This run uses the ASAP7 PDK with modified .lib files. The gates' delay, capacitance and power values were changed, so the results differ from those of the original ASAP7. The other PDK files (.lef, .gds, wire RC) are unchanged.

$ cat config.mk
export PLATFORM = asap7
export DESIGN_NAME = bayer_pattern_gen
export DESIGN_NICKNAME = d
export VERILOG_FILES = /design/src/rtl/bayer_pkg.sv /design/src/rtl/bayer_timing_ctrl.sv /design/src/rtl/bayer_pattern_gen.sv
export SDC_FILE = /design/constraint.sdc
export NUM_CORES = 1
export LEC_CHECK = 0
export ABC_AREA = 0
export BC_NLDM_LIB_FILES = /design/modified/asap7sc7p5t_AO_RVT_FF_nldm_211120.lib /design/modified/asap7sc7p5t_INVBUF_RVT_FF_nldm_220122.lib /design/modified/asap7sc7p5t_OA_RVT_FF_nldm_211120.lib /design/modified/asap7sc7p5t_SIMPLE_RVT_FF_nldm_211120.lib /design/modified/asap7sc7p5t_SEQ_RVT_FF_nldm_220123.lib
export BUFFER_PORTS_ARGS = -buffer_cell BUFx2_ASAP7_75t_R
export CORE_UTILIZATION = 67
export CORNER = BC
export DETAILED_ROUTE_END_ITERATION = 8
export GPL_TIMING_DRIVEN = 0
export PLACE_DENSITY = 0.89
export REMOVE_ABC_BUFFERS = 1
export SLEW_MARGIN = 0
export SYNTH_ARGS = -nofsm -noshare
export SYNTH_HDL_FRONTEND = slang
export SYNTH_HIERARCHICAL = 1
export SYNTH_MINIMUM_KEEP_SIZE = 0
export SYNTH_SLANG_ARGS = --single-unit
$ cat constraint.sdc
# times in ps, capacitances in fF
create_clock -name SYS_CLK_I -period 580 [get_ports SYS_CLK_I]
set_input_delay 29 -clock SYS_CLK_I [delete_from_list [all_inputs] [get_ports SYS_CLK_I]]
set_output_delay 29 -clock SYS_CLK_I [all_outputs]
set_load 5 [all_outputs]
$ cat src/rtl/bayer_pkg.sv
// rtl/bayer_pkg.sv - shared types, codes and colour helpers for the Bayer test pattern generator
package bayer_pkg;

    typedef enum logic [1:0] {
        ST_IDLE   = 2'd0,
        ST_ACTIVE = 2'd1,
        ST_HBLANK = 2'd2,
        ST_VBLANK = 2'd3
    } state_t;

    typedef enum logic [1:0] {
        PAT_BARS    = 2'd0,
        PAT_RAMP    = 2'd1,
        PAT_SOLID   = 2'd2,
        PAT_CHECKER = 2'd3
    } pattern_t;

    typedef enum logic [1:0] {
        FMT_RGGB = 2'd0,
        FMT_GRBG = 2'd1,
        FMT_GBRG = 2'd2,
        FMT_BGGR = 2'd3
    } bayer_fmt_t;

    // Index 8 and above is the black region past the last bar.
    function automatic logic [23:0] bar_rgb(input logic [3:0] idx);
        case (idx)
            4'd0:    return 24'hFFFFFF;
            4'd1:    return 24'hFFFF00;
            4'd2:    return 24'h00FFFF;
            4'd3:    return 24'h00FF00;
            4'd4:    return 24'hFF00FF;
            4'd5:    return 24'hFF0000;
            4'd6:    return 24'h0000FF;
            default: return 24'h000000;
        endcase
    endfunction

    function automatic logic [7:0] bayer_component(input logic [23:0] rgb, input logic [1:0] phase);
        case (phase)
            2'b00:   return rgb[23:16];
            2'b11:   return rgb[7:0];
            default: return rgb[15:8];
        endcase
    endfunction

endpackage

$ cat src/rtl/bayer_timing_ctrl.sv
// rtl/bayer_timing_ctrl.sv - frame timing FSM with x/y/blank counters and frame counter
module bayer_timing_ctrl
    import bayer_pkg::*;
#(
    parameter int G_RES_WIDTH = 16
) (
    input  logic                   i_clk,
    input  logic                   i_rst_n,
    input  logic                   i_en,
    input  logic [G_RES_WIDTH-1:0] i_hres,
    input  logic [G_RES_WIDTH-1:0] i_vres,
    input  logic [G_RES_WIDTH-1:0] i_hblank,
    input  logic [G_RES_WIDTH-1:0] i_vblank,
    output logic                   o_load,
    output logic                   o_active,
    output logic                   o_first,
    output logic                   o_last_x,
    output logic [G_RES_WIDTH-1:0] o_x,
    output logic [3:0]             o_y_low,
    output logic [G_RES_WIDTH-1:0] o_bar_w,
    output logic [G_RES_WIDTH-1:0] o_frame_count
);

    state_t                 r_state, w_state_n;
    logic [G_RES_WIDTH-1:0] r_x, r_y, r_cnt, w_x_n, w_y_n, w_cnt_n;
    logic [G_RES_WIDTH-1:0] r_hres, r_vres, r_hblank, r_vblank, r_frame_count;
    logic                   w_cfg_ok, w_last_x, w_last_y, w_line_done, w_frame_done, w_load;

    assign w_cfg_ok = i_en && (i_hres != '0) && (i_vres != '0);
    assign w_last_x = (r_x == r_hres - G_RES_WIDTH'(1));
    assign w_last_y = (r_y == r_vres - G_RES_WIDTH'(1));

    always_ff @(posedge i_clk or negedge i_rst_n) begin
        if (!i_rst_n) begin
            r_state       <= ST_IDLE;
            r_x           <= '0;
            r_y           <= '0;
            r_cnt         <= '0;
            r_hres        <= '0;
            r_vres        <= '0;
            r_hblank      <= '0;
            r_vblank      <= '0;
            r_frame_count <= '0;
        end else begin
            r_state <= w_state_n;
            r_x     <= w_x_n;
            r_y     <= w_y_n;
            r_cnt   <= w_cnt_n;
            if (w_load) begin
                r_hres   <= i_hres;
                r_vres   <= i_vres;
                r_hblank <= i_hblank;
                r_vblank <= i_vblank;
            end
            if (w_frame_done) begin
                r_frame_count <= r_frame_count + G_RES_WIDTH'(1);
            end
        end
    end

    // Line and frame completion are resolved after the state case so that
    // zero-length blanking collapses straight through to the next step.
    always_comb begin
        w_state_n    = r_state;
        w_x_n        = r_x;
        w_y_n        = r_y;
        w_cnt_n      = r_cnt;
        w_load       = 1'b0;
        w_line_done  = 1'b0;
        w_frame_done = 1'b0;
        case (r_state)
            ST_IDLE: begin
                if (w_cfg_ok) begin
                    w_load    = 1'b1;
                    w_state_n = ST_ACTIVE;
                    w_x_n     = '0;
                    w_y_n     = '0;
                end
            end
            ST_ACTIVE: begin
                if (w_last_x) begin
                    if (r_hblank != '0) begin
                        w_state_n = ST_HBLANK;
                        w_cnt_n   = '0;
                    end else begin
                        w_line_done = 1'b1;
                    end
                end else begin
                    w_x_n = r_x + G_RES_WIDTH'(1);
                end
            end
            ST_HBLANK: begin
                if (r_cnt == r_hblank - G_RES_WIDTH'(1)) w_line_done = 1'b1;
                else                                      w_cnt_n = r_cnt + G_RES_WIDTH'(1);
            end
            ST_VBLANK: begin
                if (r_cnt == r_vblank - G_RES_WIDTH'(1)) w_frame_done = 1'b1;
                else                                      w_cnt_n = r_cnt + G_RES_WIDTH'(1);
            end
            default: w_state_n = ST_IDLE;
        endcase
        if (w_line_done) begin
            w_x_n = '0;
            if (w_last_y) begin
                if (r_vblank != '0) begin
                    w_state_n = ST_VBLANK;
                    w_cnt_n   = '0;
                end else begin
                    w_frame_done = 1'b1;
                end
            end else begin
                w_y_n     = r_y + G_RES_WIDTH'(1);
                w_state_n = ST_ACTIVE;
            end
        end
        if (w_frame_done) begin
            w_x_n = '0;
            w_y_n = '0;
            if (w_cfg_ok) begin
                w_load    = 1'b1;
                w_state_n = ST_ACTIVE;
            end else begin
                w_state_n = ST_IDLE;
            end
        end
    end

    assign o_load        = w_load;
    assign o_active      = (r_state == ST_ACTIVE);
    assign o_first       = o_active && (r_x == '0) && (r_y == '0);
    assign o_last_x      = o_active && w_last_x;
    assign o_x           = r_x;
    assign o_y_low       = r_y[3:0];
    assign o_bar_w       = r_hres >> 3;
    assign o_frame_count = r_frame_count;

endmodule

$ cat src/rtl/bayer_pattern_gen.sv
// rtl/bayer_pattern_gen.sv - raw Bayer test pattern generator top: pattern, mosaic and output registers
module bayer_pattern_gen
    import bayer_pkg::*;
#(
    parameter int G_PIX_WIDTH = 8,
    parameter int G_RES_WIDTH = 16
) (
    input  logic                   SYS_CLK_I,
    input  logic                   RESETN_I,
    input  logic                   EN_I,
    input  logic [G_RES_WIDTH-1:0] hres_i,
    input  logic [G_RES_WIDTH-1:0] vres_i,
    input  logic [G_RES_WIDTH-1:0] hblank_i,
    input  logic [G_RES_WIDTH-1:0] vblank_i,
    input  logic [1:0]             BAYER_FORMAT_I,
    input  logic [1:0]             pattern_sel_i,
    input  logic [23:0]            solid_rgb_i,
    output logic [G_PIX_WIDTH-1:0] DATA_O,
    output logic                   DATA_VALID_O,
    output logic                   frame_start_o,
    output logic                   line_end_o,
    output logic [G_RES_WIDTH-1:0] frame_count_o
);

    logic                   w_load, w_active, w_first, w_last_x;
    logic [G_RES_WIDTH-1:0] w_x, w_bar_w;
    logic [3:0]             w_y_low, w_bar_idx;
    logic [1:0]             r_fmt, w_phase;
    pattern_t               r_pattern;
    logic [23:0]            r_solid, w_rgb;
    logic [7:0]             w_comp;
    logic [G_PIX_WIDTH-1:0] w_pix, r_data;
    logic                   r_valid, r_first, r_last_x;

    bayer_timing_ctrl #(.G_RES_WIDTH(G_RES_WIDTH)) u_timing (
        .i_clk         (SYS_CLK_I),
        .i_rst_n       (RESETN_I),
        .i_en          (EN_I),
        .i_hres        (hres_i),
        .i_vres        (vres_i),
        .i_hblank      (hblank_i),
        .i_vblank      (vblank_i),
        .o_load        (w_load),
        .o_active      (w_active),
        .o_first       (w_first),
        .o_last_x      (w_last_x),
        .o_x           (w_x),
        .o_y_low       (w_y_low),
        .o_bar_w       (w_bar_w),
        .o_frame_count (frame_count_o)
    );

    always_ff @(posedge SYS_CLK_I or negedge RESETN_I) begin
        if (!RESETN_I) begin
            r_fmt     <= '0;
            r_pattern <= PAT_BARS;
            r_solid   <= '0;
        end else if (w_load) begin
            r_fmt     <= BAYER_FORMAT_I;
            r_pattern <= pattern_t'(pattern_sel_i);
            r_solid   <= solid_rgb_i;
        end
    end

    // Bar index by comparison against bar boundaries; a zero bar width leaves every pixel black.
    always_comb begin
        w_bar_idx = 4'd8;
        for (int i = 7; i >= 0; i--) begin
            if ({3'b000, w_x} < (G_RES_WIDTH+3)'(i + 1) * {3'b000, w_bar_w}) w_bar_idx = 4'(i);
        end
    end

    always_comb begin
        w_rgb = '0;
        case (r_pattern)
            PAT_BARS:    w_rgb = bar_rgb(w_bar_idx);
            PAT_RAMP:    w_rgb = {3{w_x[7:0]}};
            PAT_SOLID:   w_rgb = r_solid;
            PAT_CHECKER: w_rgb = {24{w_x[3] ^ w_y_low[3]}};
            default:     w_rgb = '0;
        endcase
    end

    assign w_phase = {w_y_low[0] ^ r_fmt[1], w_x[0] ^ r_fmt[0]};
    assign w_comp  = bayer_component(w_rgb, w_phase);

    generate
        if (G_PIX_WIDTH >= 8) begin : g_pix_wide
            assign w_pix = G_PIX_WIDTH'(w_comp) << (G_PIX_WIDTH - 8);
        end else begin : g_pix_narrow
            assign w_pix = w_comp[7 -: G_PIX_WIDTH];
        end
    endgenerate

    always_ff @(posedge SYS_CLK_I or negedge RESETN_I) begin
        if (!RESETN_I) begin
            r_data   <= '0;
            r_valid  <= 1'b0;
            r_first  <= 1'b0;
            r_last_x <= 1'b0;
        end else begin
            r_data   <= w_active ? w_pix : '0;
            r_valid  <= w_active;
            r_first  <= w_first;
            r_last_x <= w_last_x;
        end
    end

    assign DATA_O        = r_data;
    assign DATA_VALID_O  = r_valid;
    assign frame_start_o = r_first;
    assign line_end_o    = r_last_x;

endmodule
$ cat asap7_excerpts/config.mk
# Excerpt of asap7/config.mk
# The design's config.mk overrides what is set with ?=.
export DONT_USE_CELLS          = *x1p*_ASAP7* *xp*_ASAP7*
export DONT_USE_CELLS          += SDF* ICG*
export MIN_ROUTING_LAYER       ?= M2
export MIN_CLK_ROUTING_LAYER   ?= M4
export MAX_ROUTING_LAYER       ?= M7
$ cat asap7_excerpts/tech.lef
# Excerpt of asap7/lef/asap7_tech_1x_201209.lef
LAYER M1
  TYPE ROUTING ;
  DIRECTION VERTICAL ;
  PITCH 0.036 ;
  WIDTH 0.018 ;
END M1
LAYER M2
  TYPE ROUTING ;
  DIRECTION HORIZONTAL ;
  WIDTH 0.018 ;
  PITCH 0.045 0.036 ;
END M2
LAYER M3
  TYPE ROUTING ;
  DIRECTION VERTICAL ;
  PITCH 0.036 ;
  WIDTH 0.018 ;
END M3
LAYER M4
  TYPE ROUTING ;
  DIRECTION HORIZONTAL ;
  PITCH 0.048 ;
  WIDTH 0.024 ;
END M4
LAYER M5
  TYPE ROUTING ;
  DIRECTION VERTICAL ;
  PITCH 0.048 ;
  WIDTH 0.024 ;
END M5
LAYER M6
  TYPE ROUTING ;
  DIRECTION HORIZONTAL ;
  PITCH 0.064 ;
  WIDTH 0.032 ;
END M6
LAYER M7
  TYPE ROUTING ;
  DIRECTION VERTICAL ;
  PITCH 0.064 ;
  WIDTH 0.032 ;
  TYPE ROUTING ;
  DIRECTION VERTICAL ;
END M7
# Excerpt of asap7/lef/asap7sc7p5t_28_R_1x_220121a.lef
SITE asap7sc7p5t
  CLASS CORE ;
  SIZE 0.054 BY 0.270 ;
END asap7sc7p5t
$ cat asap7_excerpts/setRC.tcl
# Excerpt of asap7/setRC.tcl
# kohm/um and fF/um, for estimates until the routed wires are extracted.
set_layer_rc -layer M2 -resistance 4.62311E-02 -capacitance 1.84542E-01
set_layer_rc -layer M3 -resistance 3.63251E-02 -capacitance 1.53955E-01
set_layer_rc -layer M4 -resistance 2.03083E-02 -capacitance 1.89434E-01
set_layer_rc -layer M5 -resistance 1.93005E-02 -capacitance 1.71593E-01
set_layer_rc -layer M6 -resistance 1.18619E-02 -capacitance 1.76146E-01
set_layer_rc -layer M7 -resistance 1.25311E-02 -capacitance 1.47030E-01
set_wire_rc -signal -resistance 3.23151E-02 -capacitance 1.73323E-01
set_wire_rc -clock -resistance 5.13971E-02 -capacitance 1.44549E-01
$ cat asap7_excerpts/modified/cells.lib
/* modified .lib: these are not the original PDK's values */
/* Excerpt of the modified library that the flow read. Cells: for some kinds of gate, the type with
   the most instances after synthesis of run 1. It also covers part of the worst setup path after
   layout of run 1. Some of that path's arcs have their delay table, with only the index points near
   the path's slews and loads. Of an arc's conditions, only those that set its delay on the path are
   kept. Further tables are examples, with their first few index points only. All files have the
   units and conditions of the first. Other cells, attributes and tables are omitted. */
/* /design/modified/asap7sc7p5t_AO_RVT_FF_nldm_211120.lib (modified) */
library (asap7sc7p5t_AO_RVT_FF_nldm_211120) {
  delay_model : table_lookup;
  capacitive_load_unit (1,ff);
  leakage_power_unit : "1pW";
  time_unit : "1ps";
  voltage_unit : "1V";
  nom_voltage : 0.77;
  lu_table_template (delay_template_7x7_x1) {
    variable_1 : input_net_transition;
    variable_2 : total_output_net_capacitance;
  }
  power_lut_template (power_template_7x7_x1) {
    variable_1 : input_transition_time;
    variable_2 : total_output_net_capacitance;
  }
  cell (AO21x1_ASAP7_75t_R) {
    area : 0.08748;
    leakage_power () {
      value : 95.1375;
    }
    pin (Y) {
      direction : output;
      function : "(A1 * A2) + (B)";
      internal_power () {
        related_pin : "B";
        when : "(!A1 * !A2)";
        rise_power (power_template_7x7_x1) {
          index_1 ("5, 10, 20");
          index_2 ("0.72, 1.44, 2.88");
          values ( \
            "0.104633, 0.109555, 0.113824", \
            "0.0996089, 0.103659, 0.108078", \
            "0.0966672, 0.100339, 0.105005" \
          );
        }
      }
    }
    pin (A1) {
      direction : input;
      capacitance : 0.465006;
    }
    pin (A2) {
      direction : input;
      capacitance : 0.47563;
    }
    pin (B) {
      direction : input;
      capacitance : 0.475847;
    }
  }
  cell (AO22x1_ASAP7_75t_R) {
    area : 0.13122;
    pin (Y) {
      direction : output;
      function : "(A1 * A2) + (B1 * B2)";
      timing () {
        related_pin : "B1";
        timing_sense : positive_unate;
        timing_type : combinational;
        when : "(!A1 * A2 * B2)";
        cell_rise (delay_template_7x7_x1) {
          index_1 ("5, 10");
          index_2 ("0.72, 1.44");
          values ( \
            "8.71346, 10.1685", \
            "9.24265, 10.6949" \
          );
        }
      }
    }
    pin (A1) {
      direction : input;
      capacitance : 0.311341;
    }
    pin (A2) {
      direction : input;
      capacitance : 0.33832;
    }
    pin (B1) {
      direction : input;
      capacitance : 0.329614;
    }
    pin (B2) {
      direction : input;
      capacitance : 0.349597;
    }
  }
}
/* /design/modified/asap7sc7p5t_INVBUF_RVT_FF_nldm_220122.lib (modified) */
library (asap7sc7p5t_INVBUF_RVT_FF_nldm_211120) {
  lu_table_template (delay_template_7x7_x1) {
    variable_1 : input_net_transition;
    variable_2 : total_output_net_capacitance;
  }
  cell (BUFx2_ASAP7_75t_R) {
    area : 0.0729;
    leakage_power () {
      value : 80.8901;
    }
    pin (Y) {
      direction : output;
      function : "A";
      timing () {
        related_pin : "A";
        timing_sense : positive_unate;
        timing_type : combinational;
        cell_rise (delay_template_7x7_x1) {
          index_1 ("5, 10");
          index_2 ("1.44, 2.88");
          values ( \
            "8.08479, 9.54185", \
            "9.05625, 10.5096" \
          );
        }
      }
    }
    pin (A) {
      direction : input;
      capacitance : 0.484715;
    }
  }
  cell (INVx1_ASAP7_75t_R) {
    area : 0.04374;
    leakage_power () {
      value : 23.8098;
    }
    pin (Y) {
      direction : output;
      function : "!A";
      timing () {
        related_pin : "A";
        timing_sense : negative_unate;
        timing_type : combinational;
        cell_fall (delay_template_7x7_x1) {
          index_1 ("40, 80");
          index_2 ("0.72, 1.44, 2.88");
          values ( \
            "5.61061, 7.81002, 11.2166", \
            "6.96366, 9.915, 14.4126" \
          );
        }
      }
    }
    pin (A) {
      direction : input;
      capacitance : 0.594833;
    }
  }
}
/* /design/modified/asap7sc7p5t_OA_RVT_FF_nldm_211120.lib (modified) */
library (asap7sc7p5t_OA_RVT_FF_nldm_211120) {
  lu_table_template (delay_template_7x7_x1) {
    variable_1 : input_net_transition;
    variable_2 : total_output_net_capacitance;
  }
  cell (OA21x2_ASAP7_75t_R) {
    area : 0.10206;
    leakage_power () {
      value : 136.152;
    }
    pin (Y) {
      direction : output;
      function : "(A1 * B) + (A2 * B)";
      timing () {
        related_pin : "A2";
        timing_sense : positive_unate;
        timing_type : combinational;
        cell_rise (delay_template_7x7_x1) {
          index_1 ("5, 10");
          index_2 ("1.44, 2.88");
          values ( \
            "10.3457, 12.0725", \
            "11.283, 13.0095" \
          );
        }
      }
    }
    pin (A1) {
      direction : input;
      capacitance : 0.575072;
    }
    pin (A2) {
      direction : input;
      capacitance : 0.603096;
    }
    pin (B) {
      direction : input;
      capacitance : 0.591779;
    }
  }
}
/* /design/modified/asap7sc7p5t_SIMPLE_RVT_FF_nldm_211120.lib (modified) */
library (asap7sc7p5t_SIMPLE_RVT_FF_nldm_250407) {
  lu_table_template (delay_template_7x7) {
    variable_1 : input_net_transition;
    variable_2 : total_output_net_capacitance;
  }
  power_lut_template (power_template_7x7) {
    variable_1 : input_transition_time;
    variable_2 : total_output_net_capacitance;
  }
  cell (AND3x1_ASAP7_75t_R) {
    area : 0.08748;
    cell_leakage_power : 67.7064;
    leakage_power () {
      value : 67.7064;
    }
    pin (Y) {
      direction : output;
      function : "(A * B * C)";
      timing () {
        related_pin : "A";
        timing_sense : positive_unate;
        timing_type : combinational;
        cell_rise (delay_template_7x7) {
          index_1 ("5, 10");
          index_2 ("0.72, 1.44");
          values ( \
            "10.262, 11.9299", \
            "11.0801, 12.7387" \
          );
        }
      }
    }
    pin (A) {
      direction : input;
      capacitance : 0.516124;
    }
    pin (B) {
      direction : input;
      capacitance : 0.483833;
    }
    pin (C) {
      direction : input;
      capacitance : 0.509879;
    }
  }
  cell (MAJx2_ASAP7_75t_R) {
    area : 0.13122;
    cell_leakage_power : 70.163;
    leakage_power () {
      value : 70.163;
    }
    pin (Y) {
      direction : output;
      function : "(A * B) + (A * C) + (B * C)";
      timing () {
        related_pin : "C";
        timing_sense : positive_unate;
        timing_type : combinational;
        when : "(!A * B)";
        cell_fall (delay_template_7x7) {
          index_1 ("5, 10, 20");
          index_2 ("1.44, 2.88");
          values ( \
            "18.5048, 20.9226", \
            "19.7911, 22.2067", \
            "22.1113, 24.5219" \
          );
        }
      }
    }
    pin (A) {
      direction : input;
      capacitance : 0.653488;
    }
    pin (B) {
      direction : input;
      capacitance : 1.23819;
    }
    pin (C) {
      direction : input;
      capacitance : 1.06629;
    }
  }
  cell (NAND2x1_ASAP7_75t_R) {
    area : 0.08748;
    cell_leakage_power : 51.116;
    leakage_power () {
      value : 51.116;
    }
    pin (Y) {
      direction : output;
      function : "(!A) + (!B)";
      timing () {
        related_pin : "B";
        timing_sense : negative_unate;
        timing_type : combinational;
        cell_rise (delay_template_7x7) {
          index_1 ("10, 20");
          index_2 ("2.88, 5.76");
          values ( \
            "12.6401, 19.6828", \
            "15.711, 22.7667" \
          );
        }
      }
    }
    pin (A) {
      direction : input;
      capacitance : 0.722917;
    }
    pin (B) {
      direction : input;
      capacitance : 0.723969;
    }
  }
  cell (NOR2x1_ASAP7_75t_R) {
    area : 0.08748;
    cell_leakage_power : 27.9825;
    leakage_power () {
      value : 27.9825;
    }
    pin (Y) {
      direction : output;
      function : "(!A * !B)";
      timing () {
        related_pin : "A";
        timing_sense : negative_unate;
        timing_type : combinational;
        cell_rise (delay_template_7x7) {
          index_1 ("5, 10");
          index_2 ("0.72, 1.44, 2.88");
          values ( \
            "3.63815, 4.65107, 6.63221", \
            "4.29164, 5.33689, 7.32794" \
          );
        }
      }
    }
    pin (A) {
      direction : input;
      capacitance : 0.784397;
    }
    pin (B) {
      direction : input;
      capacitance : 0.795017;
    }
  }
  cell (OR3x1_ASAP7_75t_R) {
    area : 0.08748;
    cell_leakage_power : 42.2279;
    leakage_power () {
      value : 42.2279;
    }
    pin (Y) {
      direction : output;
      function : "(A) + (B) + (C)";
    }
    pin (A) {
      direction : input;
      capacitance : 0.437976;
    }
    pin (B) {
      direction : input;
      capacitance : 0.410835;
    }
    pin (C) {
      direction : input;
      capacitance : 0.433;
    }
  }
  cell (OR4x2_ASAP7_75t_R) {
    area : 0.11664;
    pin (Y) {
      direction : output;
      function : "(A) + (B) + (C) + (D)";
      timing () {
        related_pin : "B";
        timing_sense : positive_unate;
        timing_type : combinational;
        cell_fall (delay_template_7x7) {
          index_1 ("5, 10, 20");
          index_2 ("1.44, 2.88");
          values ( \
            "20.9102, 23.2055", \
            "21.5781, 23.872", \
            "23.0604, 25.3495" \
          );
        }
      }
    }
    pin (A) {
      direction : input;
      capacitance : 0.440159;
    }
    pin (B) {
      direction : input;
      capacitance : 0.41136;
    }
    pin (C) {
      direction : input;
      capacitance : 0.409828;
    }
    pin (D) {
      direction : input;
      capacitance : 0.421909;
    }
  }
  cell (TIEHIx1_ASAP7_75t_R) {
    area : 0.04374;
    cell_leakage_power : 0.726471;
    leakage_power () {
      value : 0.726471;
    }
    pin (H) {
      direction : output;
      function : "1";
    }
  }
  cell (XNOR2x2_ASAP7_75t_R) {
    area : 0.16038;
    cell_leakage_power : 145.103;
    leakage_power () {
      value : 145.103;
    }
    pin (Y) {
      direction : output;
      function : "(A * B) + (!A * !B)";
      internal_power () {
        related_pin : "B";
        rise_power (power_template_7x7) {
          index_1 ("5, 10, 20");
          index_2 ("1.44, 2.88, 5.76");
          values ( \
            "1.5247, 1.54876, 1.56918", \
            "1.51013, 1.53276, 1.55443", \
            "1.5013, 1.52438, 1.54625" \
          );
        }
      }
    }
    pin (A) {
      direction : input;
      capacitance : 0.963194;
    }
    pin (B) {
      direction : input;
      capacitance : 0.902763;
    }
  }
  cell (XOR2x2_ASAP7_75t_R) {
    area : 0.16038;
    pin (Y) {
      direction : output;
      function : "(A * !B) + (!A * B)";
      timing () {
        related_pin : "B";
        timing_sense : non_unate;
        timing_type : combinational;
        cell_rise (delay_template_7x7) {
          index_1 ("10, 20, 40");
          index_2 ("1.44, 2.88, 5.76");
          values ( \
            "15.7431, 17.371, 20.1419", \
            "17.5784, 19.2049, 21.9772", \
            "20.3243, 21.9435, 24.7122" \
          );
        }
      }
    }
    pin (A) {
      direction : input;
      capacitance : 0.886285;
    }
    pin (B) {
      direction : input;
      capacitance : 0.962749;
    }
  }
}
/* /design/modified/asap7sc7p5t_SEQ_RVT_FF_nldm_220123.lib (modified) */
library (asap7sc7p5t_SEQ_RVT_FF_nldm_220123) {
  lu_table_template (delay_template_7x7) {
    variable_1 : input_net_transition;
    variable_2 : total_output_net_capacitance;
  }
  power_lut_template (passive_power_template_7x1) {
    variable_1 : input_transition_time;
  }
  cell (DFFASRHQNx1_ASAP7_75t_R) {
    area : 0.37908;
    leakage_power () {
      value : 118.216;
    }
    pin (QN) {
      direction : output;
      function : "IQN";
      timing () {
        related_pin : "CLK";
        timing_sense : non_unate;
        timing_type : rising_edge;
        cell_fall (delay_template_7x7) {
          index_1 ("5, 10");
          index_2 ("1.44, 2.88, 5.76");
          values ( \
            "29.9261, 34.5999, 41.7285", \
            "31.0636, 35.7379, 42.8644" \
          );
        }
      }
    }
    pin (CLK) {
      direction : input;
      capacitance : 0.477994;
      internal_power () {
        when : "(!D * !RESETN * !SETN * !QN)";
        rise_power (passive_power_template_7x1) {
          index_1 ("5, 10");
          values ( \
            "0.44154, 0.435151" \
          );
        }
      }
    }
    pin (D) {
      direction : input;
      capacitance : 0.592258;
    }
    pin (RESETN) {
      direction : input;
      capacitance : 0.762764;
    }
    pin (SETN) {
      direction : input;
      capacitance : 1.10624;
    }
    ff (IQN,IQNN) {
      clear : "!SETN";
      clocked_on : "CLK";
      next_state : "!D";
      preset : "!RESETN";
    }
  }
}
Results with the modified .lib:
* Cells and area after synthesis of run 1, for the excerpt's cell types
Cells by type:
- AO21x1 | number 180, total area 15.746 sq um
- DFFASRHQNx1 | number 169, total area 64.065 sq um
- INVx1 | number 167, total area 7.305 sq um
- BUFx2 | number 142, total area 10.352 sq um
- XNOR2x2 | number 119, total area 19.085 sq um
- AND3x1 | number 117, total area 10.235 sq um
- OA21x2 | number 81, total area 8.267 sq um
- NOR2x1 | number 79, total area 6.911 sq um
- NAND2x1 | number 75, total area 6.561 sq um
- OR3x1 | number 74, total area 6.474 sq um
- XOR2x2 | number 60, total area 9.623 sq um
- MAJx2 | number 38, total area 4.986 sq um
- AO22x1 | number 21, total area 2.756 sq um
- TIEHIx1 | number 2, total area 0.087 sq um
- OR4x2 | number 1, total area 0.117 sq um
- other types (39) | number 664, total area 83.091 sq um
- all cells | number 1989, total area 255.660 sq um

* Worst setup path after layout of run 1, arc by arc
Extracted parasitics: loads include the wires, and delays are computed at the effective capacitance, not at the whole load.
Start of the path: kind reg2reg, clock arrival at the launching flip-flop 35.5 ps
Arc by arc:
- DFFASRHQNx1 | timing arc CLK->QN, edges rise->fall, wire delay to the input 0.0 ps, input slew 7.7 ps, output load 3.84 fF, arc delay 37.4 ps, output arrival 72.9 ps
- INVx1 | timing arc A->Y, edges fall->rise, wire delay to the input 0.2 ps, input slew 24.3 ps, output load 25.06 fF, arc delay 35.6 ps, output arrival 108.7 ps
- FAx1 | timing arc CI->SN, edges rise->fall, wire delay to the input 18.5 ps, input slew 114.0 ps, output load 4.28 fF, arc delay 95.7 ps, output arrival 222.9 ps
- FAx1 | timing arc B->CON, edges fall->rise, wire delay to the input 0.4 ps, input slew 89.3 ps, output load 1.67 fF, arc delay 38.6 ps, output arrival 261.9 ps
- INVx1 | timing arc A->Y, edges rise->fall, wire delay to the input 0.0 ps, input slew 47.6 ps, output load 1.14 fF, arc delay 7.2 ps, output arrival 269.1 ps
- MAJx2 | timing arc C->Y, edges fall->fall, wire delay to the input 0.1 ps, input slew 9.3 ps, output load 2.16 fF, arc delay 20.7 ps, output arrival 289.9 ps
- OA21x2 | timing arc A2->Y, edges fall->fall, wire delay to the input 0.2 ps, input slew 11.8 ps, output load 3.92 fF, arc delay 15.2 ps, output arrival 305.4 ps
- OR4x2 | timing arc B->Y, edges fall->fall, wire delay to the input 0.6 ps, input slew 10.5 ps, output load 2.45 fF, arc delay 23.1 ps, output arrival 329.1 ps
- NAND2x1 | timing arc B->Y, edges fall->rise, wire delay to the input 0.3 ps, input slew 10.5 ps, output load 3.54 fF, arc delay 14.2 ps, output arrival 343.6 ps
- XOR2x2 | timing arc B->Y, edges rise->rise, wire delay to the input 0.4 ps, input slew 24.5 ps, output load 1.19 fF, arc delay 17.9 ps, output arrival 361.9 ps
- AO22x1 | timing arc B1->Y, edges rise->rise, wire delay to the input 0.1 ps, input slew 5.2 ps, output load 0.78 fF, arc delay 8.8 ps, output arrival 370.8 ps
- OA211x2 | timing arc A1->Y, edges rise->rise, wire delay to the input 0.1 ps, input slew 5.5 ps, output load 0.68 fF, arc delay 12.2 ps, output arrival 383.1 ps
- OA22x2 | timing arc A1->Y, edges rise->rise, wire delay to the input 0.1 ps, input slew 5.3 ps, output load 1.14 fF, arc delay 11.1 ps, output arrival 394.2 ps
- OA21x2 | timing arc A2->Y, edges rise->rise, wire delay to the input 0.2 ps, input slew 5.3 ps, output load 1.13 fF, arc delay 10.0 ps, output arrival 404.4 ps
- OA31x2 | timing arc A2->Y, edges rise->rise, wire delay to the input 0.1 ps, input slew 5.2 ps, output load 9.10 fF, arc delay 20.3 ps, output arrival 424.8 ps
- OA31x2 | timing arc A1->Y, edges rise->rise, wire delay to the input 2.6 ps, input slew 24.9 ps, output load 0.63 fF, arc delay 17.1 ps, output arrival 444.5 ps
At the end point: arrival time 444.6 ps, required time 605.8 ps, setup slack 161.3 ps

Results with the modified .lib:
==> impl_summary.txt, run 1 <==
----------------------------------------------------
[STA]
  Post-Route Setup TNS ... 0 ps
  Final clock period utilization by the worst path ... 0.722
  Worst Max-Slew Pin Slew ... 183 ps
  Worst-case clock skew ... 4.46 ps
  Hold Fails Final Rpt ... 0
  Worst slew slack as a fraction of its limit ... 0.429
  Final WS setup ... 161 ps
  Setup-failing EPs final ... 0
  Clock period minus worst slack ... 419 ps
  Maximum clock frequency ... 2390 MHz
  Setup repair after global routing missed its margin ... false
  Final Max Tran Viols ... 0
  Hold slack final ... 2.31 ps

[Place]
  Placed inst area ... 266 um2
  Placer Congestion ... 0.612
  # port buffers ... 121
  Post-Place Cells ... 2,272
  Post-detail-place hpwl ... 4.14 mm
  Post-place setup slack ... 173 ps

[Route]
  Number of design rule violations left after detail routing ... 0
  Number of optimization iterations in the first detailed-route pass ... 5
  Routed Antenna Nets ... 0
  DRC violation total after the first TritonRoute iteration ... 524
  Wire per inst ... 2.39 um
  Via-per-instance ratio ... 8.59
  Aggregate routed wire length ... 5.69 mm
  Routed via count ... 20,400

[GRT]
  Largest net degree at the start of global routing ... 69
  All-layer global routing usage ... 0.146
  Total overflow reported by the global router ... 0
  Wire length of the first global-routing pass ... 8.97 mm
  Via count of the first global-routing pass ... 18,200

[Clocking]
  Clock-pin slew of the registers on the worst-case setup and hold paths ... 11 ps
  H-tree Lvls ... 4
  CTS tree ... done
  Clock root buffer ... BUFx4_ASAP7_75t_R
  Clock buffer depth ... 2
  Latest clock arrival within the worst-skew pair ... 38 ps
  Number of sinks handled by clock tree synthesis ... 169
  Number of CTS-inserted buffers ... 17
  Post_cts resized ... 0

[Power]
  Power per cell area ... 18,500 nW/um2
  Leakage ... 144 nW
  Final Total Pwr ... 5.12 mW
  Worst-case vdd ir drop ... 6.14 mV

[Layout]
  Net count, final ... 2,333
  Count of antenna diodes in the layout ... 0
  Fill cell count ... 1,790
  Most frequent standard cell in the layout excluding fill and tap cells ... BUFx2_ASAP7_75t_R
  Most used cells in the layout excluding fill and tap cells ... BUFx2_ASAP7_75t_R, AO21x1_ASAP7_75t_R, DFFASRHQNx1_ASAP7_75t_R, TIEHIx1_ASAP7_75t_R, INVx1_ASAP7_75t_R
  Post-route standard cell area excluding fillers ... 277 um2
  Utilization after layout ... 0.730
  Signed area change from the synthesized netlist to the final layout ... 8.33%
  Fraction of layout instances using a drive strength above 1 ... 0.338
  Layout Cells excl Fill ... 2,376

[Floorplan]
  Area of the core region ... 379 um2
  Area of the die ... 463 um2
  Initial Utilization ... 0.674
  Height of the die ... 21.5 um
  Floorplan die width ... 21.5 um
  IO Count ... 122
  Row cnt ... 72

[Logic synthesis]
  Syn Std Cell Area ... 256 um2
  Number of warnings reported in the yosys synthesis log ... 33
  Per-instance average area after synthesis ... 0.129 um2
  Cell count after synthesis ... 1,987

[Setup path]
  Largest fanout on the critical path ... 27
  Worst setup SP type ... register
  Worst endpoint data arrival time ... 445 ps
  Critical path endpoint category ... register
  Worst Setup Path Type ... register to register
  WP data required ... 606 ps

[Worst hold path]
  Type of the most critical hold path ... primary input to register

[Flow run]
  Count of maximum capacitance violations ... 0

[Status]
  Result of the run ... finished clean

----------------------------------------------------
-- flip-flops by register name, summed over array words and instances, names as in the netlist, 8 cells and up --
register,cells
r_solid,24
u_timing/o_x,16
u_timing/r_vblank,16
u_timing/r_cnt,16
u_timing/r_vres,16
u_timing/r_hres,16
DATA_O,8
u_timing/r_hblank,16
u_timing/o_frame_count,16
u_timing/r_y,16
-- worst paths after layout --
kind / startpoint / to / slack, ps / depth (start not counted)
max reg2reg: u_timing/r_hres[7]$_DFFE_PN0P_ / DATA_O[7]$_DFF_PN0_ / 161 / 15
max: u_timing/r_hres[7]$_DFFE_PN0P_ / DATA_O[7]$_DFF_PN0_ / 161 / 15
min: solid_rgb_i[10] / r_solid[10]$_DFFE_PN0P_ / 2 / 3
max in group asynchronous: RESETN_I / r_solid[1]$_DFFE_PN0P_ / 501 / 2
min in group asynchronous: RESETN_I / u_timing/r_vblank[3]$_DFFE_PN0P_ / 7 / 1
min reg2reg: u_timing/o_frame_count[10]$_DFFE_PN0P_ / u_timing/o_frame_count[10]$_DFFE_PN0P_ / 32 / 3
-- power breakdown --
| group | switching, mW | internal, mW |
|---|---|---|
| logic | 1.67 | 2.15 |
| registers | 0.189 | 0.784 |
| clock network | 0.180 | 0.142 |
| total | 2.04 | 3.08 |
-- layout make-up --
cell class / count / area (um2) / area share
multi-input cells: 1493 / 172 / 0.622
flip-flops and latches: 169 / 64.1 / 0.231
repair buffers: 199 / 15.7 / 0.0569
tie cells: 172 / 7.52 / 0.0272
inverters: 168 / 7.36 / 0.0266
well taps: 144 / 4.20 / 0.0152
clock buffers: 19 / 3.60 / 0.0130
clock inverters: 12 / 2.10 / 0.00759
-- repair_timing --
action | 4_1_cts | 5_1_grt
hold buffers | 63 | 10
hold endpoints to repair | 63 | 10
setup buffers | 0 | 0
-- per-layer routing --
metal | track usage | wire length, um | up-vias
M7 | 0 | 0 | -
M6 | 0 | 0 | 0
M5 | 0.0252 | 139 | 0
M4 | 0.0283 | 730 | 156
M3 | 0.330 | 3100 | 1661
M2 | 0.324 | 1720 | 11200
M1 | - | - | 7396
-- critical path, cell delays in order, from the launching register on --
cell	delay [ps]
DFFASRHQNx1_ASAP7_75t_R	37
INVx1_ASAP7_75t_R	36
FAx1_ASAP7_75t_R	96
FAx1_ASAP7_75t_R	39
INVx1_ASAP7_75t_R	7
MAJx2_ASAP7_75t_R	21
OA21x2_ASAP7_75t_R	15
OR4x2_ASAP7_75t_R	23
NAND2x1_ASAP7_75t_R	14
XOR2x2_ASAP7_75t_R	18
AO22x1_ASAP7_75t_R	9
OA211x2_ASAP7_75t_R	12
OA22x2_ASAP7_75t_R	11
OA21x2_ASAP7_75t_R	10
OA31x2_ASAP7_75t_R	20
OA31x2_ASAP7_75t_R	17
No activity file was read; power rests on OpenSTA's default activity.
==> run 2, diff against run 1 <==
Settings changed: CORE_UTILIZATION 67 to 63, PLACE_DENSITY 0.89 to 0.84.
Clock period 580 ps to 400 ps, I/O delays scaled along.
Results with the modified .lib:
==> run 2 against run 1 <==
Effect of this change:
- cell area increased by 3.7%
- sequential cell count unchanged
- sequential power rose by 46%
- non-clock buffer count grew 151
- wire length is 4.1% higher
- critical endpoint is now r_solid[21]$_DFFE_PN0P_
- first-iteration DRC count is 10% higher
- largest cell class unchanged
- clock power up 36%
- final cell count increased by 6.5%
- total power is 47% higher
==> impl_summary.txt, run 2 (synthesis gave the netlist of run 1 again) <==
----------------------------------------------------
[Status]
  Result of the run ... finished clean

[Route]
  Routed via count ... 21,000 (+2.8%)
  M4 WL post-DR ... 658 um (-9.9%)
  Via-per-instance ratio ... 8.29 (-3.5%)
  Wire per inst ... 2.34 um (-2.3%)
  Highest metal used ... M5
  DRC violation total after the first TritonRoute iteration ... 577 (+10%)
  Number of optimization iterations in the first detailed-route pass ... 4 (-1)
  WL M3 ... 3.23 mm (+4.2%)
  M2 Wirelength ... 1.87 mm (+9.1%)
  Routed Antenna Nets ... 0 (unchanged)
  Number of design rule violations left after detail routing ... 0 (unchanged)
  Aggregate routed wire length ... 5.92 mm (+4.1%)

[STA]
  Clock period minus worst slack ... 398 ps (-20.6 ps)
  Worst Max-Slew Pin Slew ... 241 ps (+57.8 ps)
  Final Max Tran Viols ... 0 (unchanged)
  Hold slack final ... 2.65 ps (+0.337 ps)
  Post-Route Setup TNS ... 0 ps (unchanged)
  Maximum clock frequency ... 2510 MHz (+5.2%)
  Setup repair after global routing missed its margin ... false
  Worst-case clock skew ... 6.57 ps (+2.12 ps)
  Final clock period utilization by the worst path ... 0.995 (+0.273)
  Hold Fails Final Rpt ... 0 (unchanged)
  Worst slew slack as a fraction of its limit ... 0.248 (-0.181)
  Setup-failing EPs final ... 0 (unchanged)

[Layout]
  Count of antenna diodes in the layout ... 0 (unchanged)
  Max reg flops ... 24 (unchanged)
  Biggest register ... r_solid
  Area taken by flip-flops and latches ... 64.1 um2 (unchanged)
  Total area of multi-input combinational cells ... 172 um2 (unchanged)
  Fill cell count ... 1,889 (+5.5%)
  Net count, final ... 2,484 (+6.5%)
  Most frequent standard cell in the layout excluding fill and tap cells ... BUFx2_ASAP7_75t_R
  Most used cells in the layout excluding fill and tap cells ... BUFx2_ASAP7_75t_R, AO21x1_ASAP7_75t_R, DFFASRHQNx1_ASAP7_75t_R, TIEHIx1_ASAP7_75t_R, INVx1_ASAP7_75t_R
  Fraction of layout instances using a drive strength above 1 ... 0.381 (+0.0425)
  Signed area change from the synthesized netlist to the final layout ... 12.4%

[GRT]
  Largest net degree at the start of global routing ... 67 (-2.9%)
  Via count of the first global-routing pass ... 18,900 (+3.8%)
  All-layer global routing usage ... 0.144 (-0.00251)
  Total overflow reported by the global router ... 0 (unchanged)
  Wire length of the first global-routing pass ... 9.27 mm (+3.4%)

[Floorplan]
  Row cnt ... 74 (+2.8%)
  Initial Utilization ... 0.637 (-0.0376)
  Height of the die ... 22.1 um (+2.8%)
  IO Count ... 122 (unchanged)
  Area of the core region ... 401 um2 (+5.9%)
  Area of the die ... 490 um2 (+5.7%)
  Floorplan die width ... 22.1 um (+2.8%)

[Worst hold path]
  Type of the most critical hold path ... primary input to register
  HP Start ... vblank_i[15]
  Cell depth of the worst min-delay path ... 4 (+1)
  Worst Hold Path EP ... u_timing/r_vblank[15]$_DFFE_PN0P_

[Setup path]
  Worst setup SP type ... register
  Critical path endpoint category ... register
  Worst endpoint data arrival time ... 425 ps (-19 ps)
  Number of cells on the worst reg-to-reg path ... 15 (unchanged)
  Worst reg2reg endpoint ... r_solid[21]$_DFFE_PN0P_
  R2r setup slk ... 2 ps (-159 ps)
  Reg-to-reg startpoint ... u_timing/o_x[6]$_DFFE_PN0P_
  Largest fanout on the critical path ... 47 (+74%)
  Worst Setup Path Type ... register to register
  WP data required ... 427 ps (-178 ps)

[Clocking]
  H-tree Lvls ... 4 (unchanged)
  Clock buffer depth ... 2 (unchanged)
  Number of CTS-inserted buffers ... 17 (unchanged)
  Latest clock arrival within the worst-skew pair ... 40 ps (about the same)
  CTS tree ... done
  Clock-pin slew of the registers on the worst-case setup and hold paths ... 8 ps (-3 ps)
  Clock root buffer ... BUFx4_ASAP7_75t_R
  Number of sinks handled by clock tree synthesis ... 169 (unchanged)

[Place]
  Post-detail-place hpwl ... 4.13 mm (-0.19%)
  # port buffers ... 121 (unchanged)
  Placer Congestion ... 0.603 (-1.4%)

[Power]
  Power per cell area ... 26,200 nW/um2 (+42%)
  Leakage ... 150 nW (+4.1%)
  Worst-case vdd ir drop ... 8.48 mV (+38%)

[Flow run]
  Count of maximum capacitance violations ... 0 (unchanged)

----------------------------------------------------
## run 2: through the flow
stage	util	instances	instance area, um2	power [mW]	setup WS [ps]
floorplan	-	2002	251	6.33	3.19
global placement	0.658	2271	264	6.79	-94.4
detailed placement	0.662	2276	266	6.88	-3.59
CTS	0.712	2515	286	7.42	2.34
global route	0.715	2530	287	7.77	1.10
finish	0.715	2530	287	7.54	1.89
## run 2: per-layer routing
layer	GRT usage	up-vias
M1	-	7696
M2	0.318	11600
M3	0.324	1566
M4	0.0241	148
M5	0.0295	0
M6	0	0
M7	0	-
## run 2: worst max-delay path by stage
stage	to	slack, ps	cells after the start	from
floorplan	r_solid[23]$_DFFE_PN0P_	3	12	u_timing/r_hblank[2]$_DFFE_PN0P_
global placement	r_solid[23]$_DFFE_PN0P_	-94	12	u_timing/r_hblank[2]$_DFFE_PN0P_
detailed placement	DATA_O[2]$_DFF_PN0_	-4	15	u_timing/r_hres[7]$_DFFE_PN0P_
CTS	DATA_O[0]$_DFF_PN0_	2	15	u_timing/r_hres[7]$_DFFE_PN0P_
global route	r_solid[14]$_DFFE_PN0P_	1	15	u_timing/o_x[6]$_DFFE_PN0P_
finish	r_solid[21]$_DFFE_PN0P_	2	15	u_timing/o_x[6]$_DFFE_PN0P_
## run 2: power by group
part	switching (mW)	internal, mW
logic	2.46	3.22
registers	0.278	1.14
clock network	0.241	0.199
## run 2: timing repair
action | 4_1_cts | 5_1_grt
pin swaps | 2 | 5
hold buffers | 209 | 8
setup buffers | 0 | 7
gates resized for setup | 0 | 2
hold endpoints to repair | 95 | 8
endpoints found under the setup margin | 8 | 8
## run 2: critical path: stages, from the launching register on
cell,delay (ps)
DFFASRHQNx1_ASAP7_75t_R,45
INVx1_ASAP7_75t_R,26
AND5x1_ASAP7_75t_R,18
OR4x1_ASAP7_75t_R,18
OA211x2_ASAP7_75t_R,22
AND2x2_ASAP7_75t_R,11
AO32x1_ASAP7_75t_R,14
AO21x1_ASAP7_75t_R,42
BUFx16f_ASAP7_75t_R,21
NAND2x2_ASAP7_75t_R,29
INVx1_ASAP7_75t_R,35
BUFx16f_ASAP7_75t_R,18
BUFx16f_ASAP7_75t_R,16
NOR2x1_ASAP7_75t_R,8
AO21x1_ASAP7_75t_R,7
BUFx2_ASAP7_75t_R,7
## run 2: layout make-up
class	instances	share of cell area
sequential	169	0.223
tap	148	0.0150
clock buffer	20	0.0128
tie	172	0.0262
timing repair buffer	350	0.0935
clock inverter	10	0.00386
multi-input combinational	1493	0.600
inverter	168	0.0257
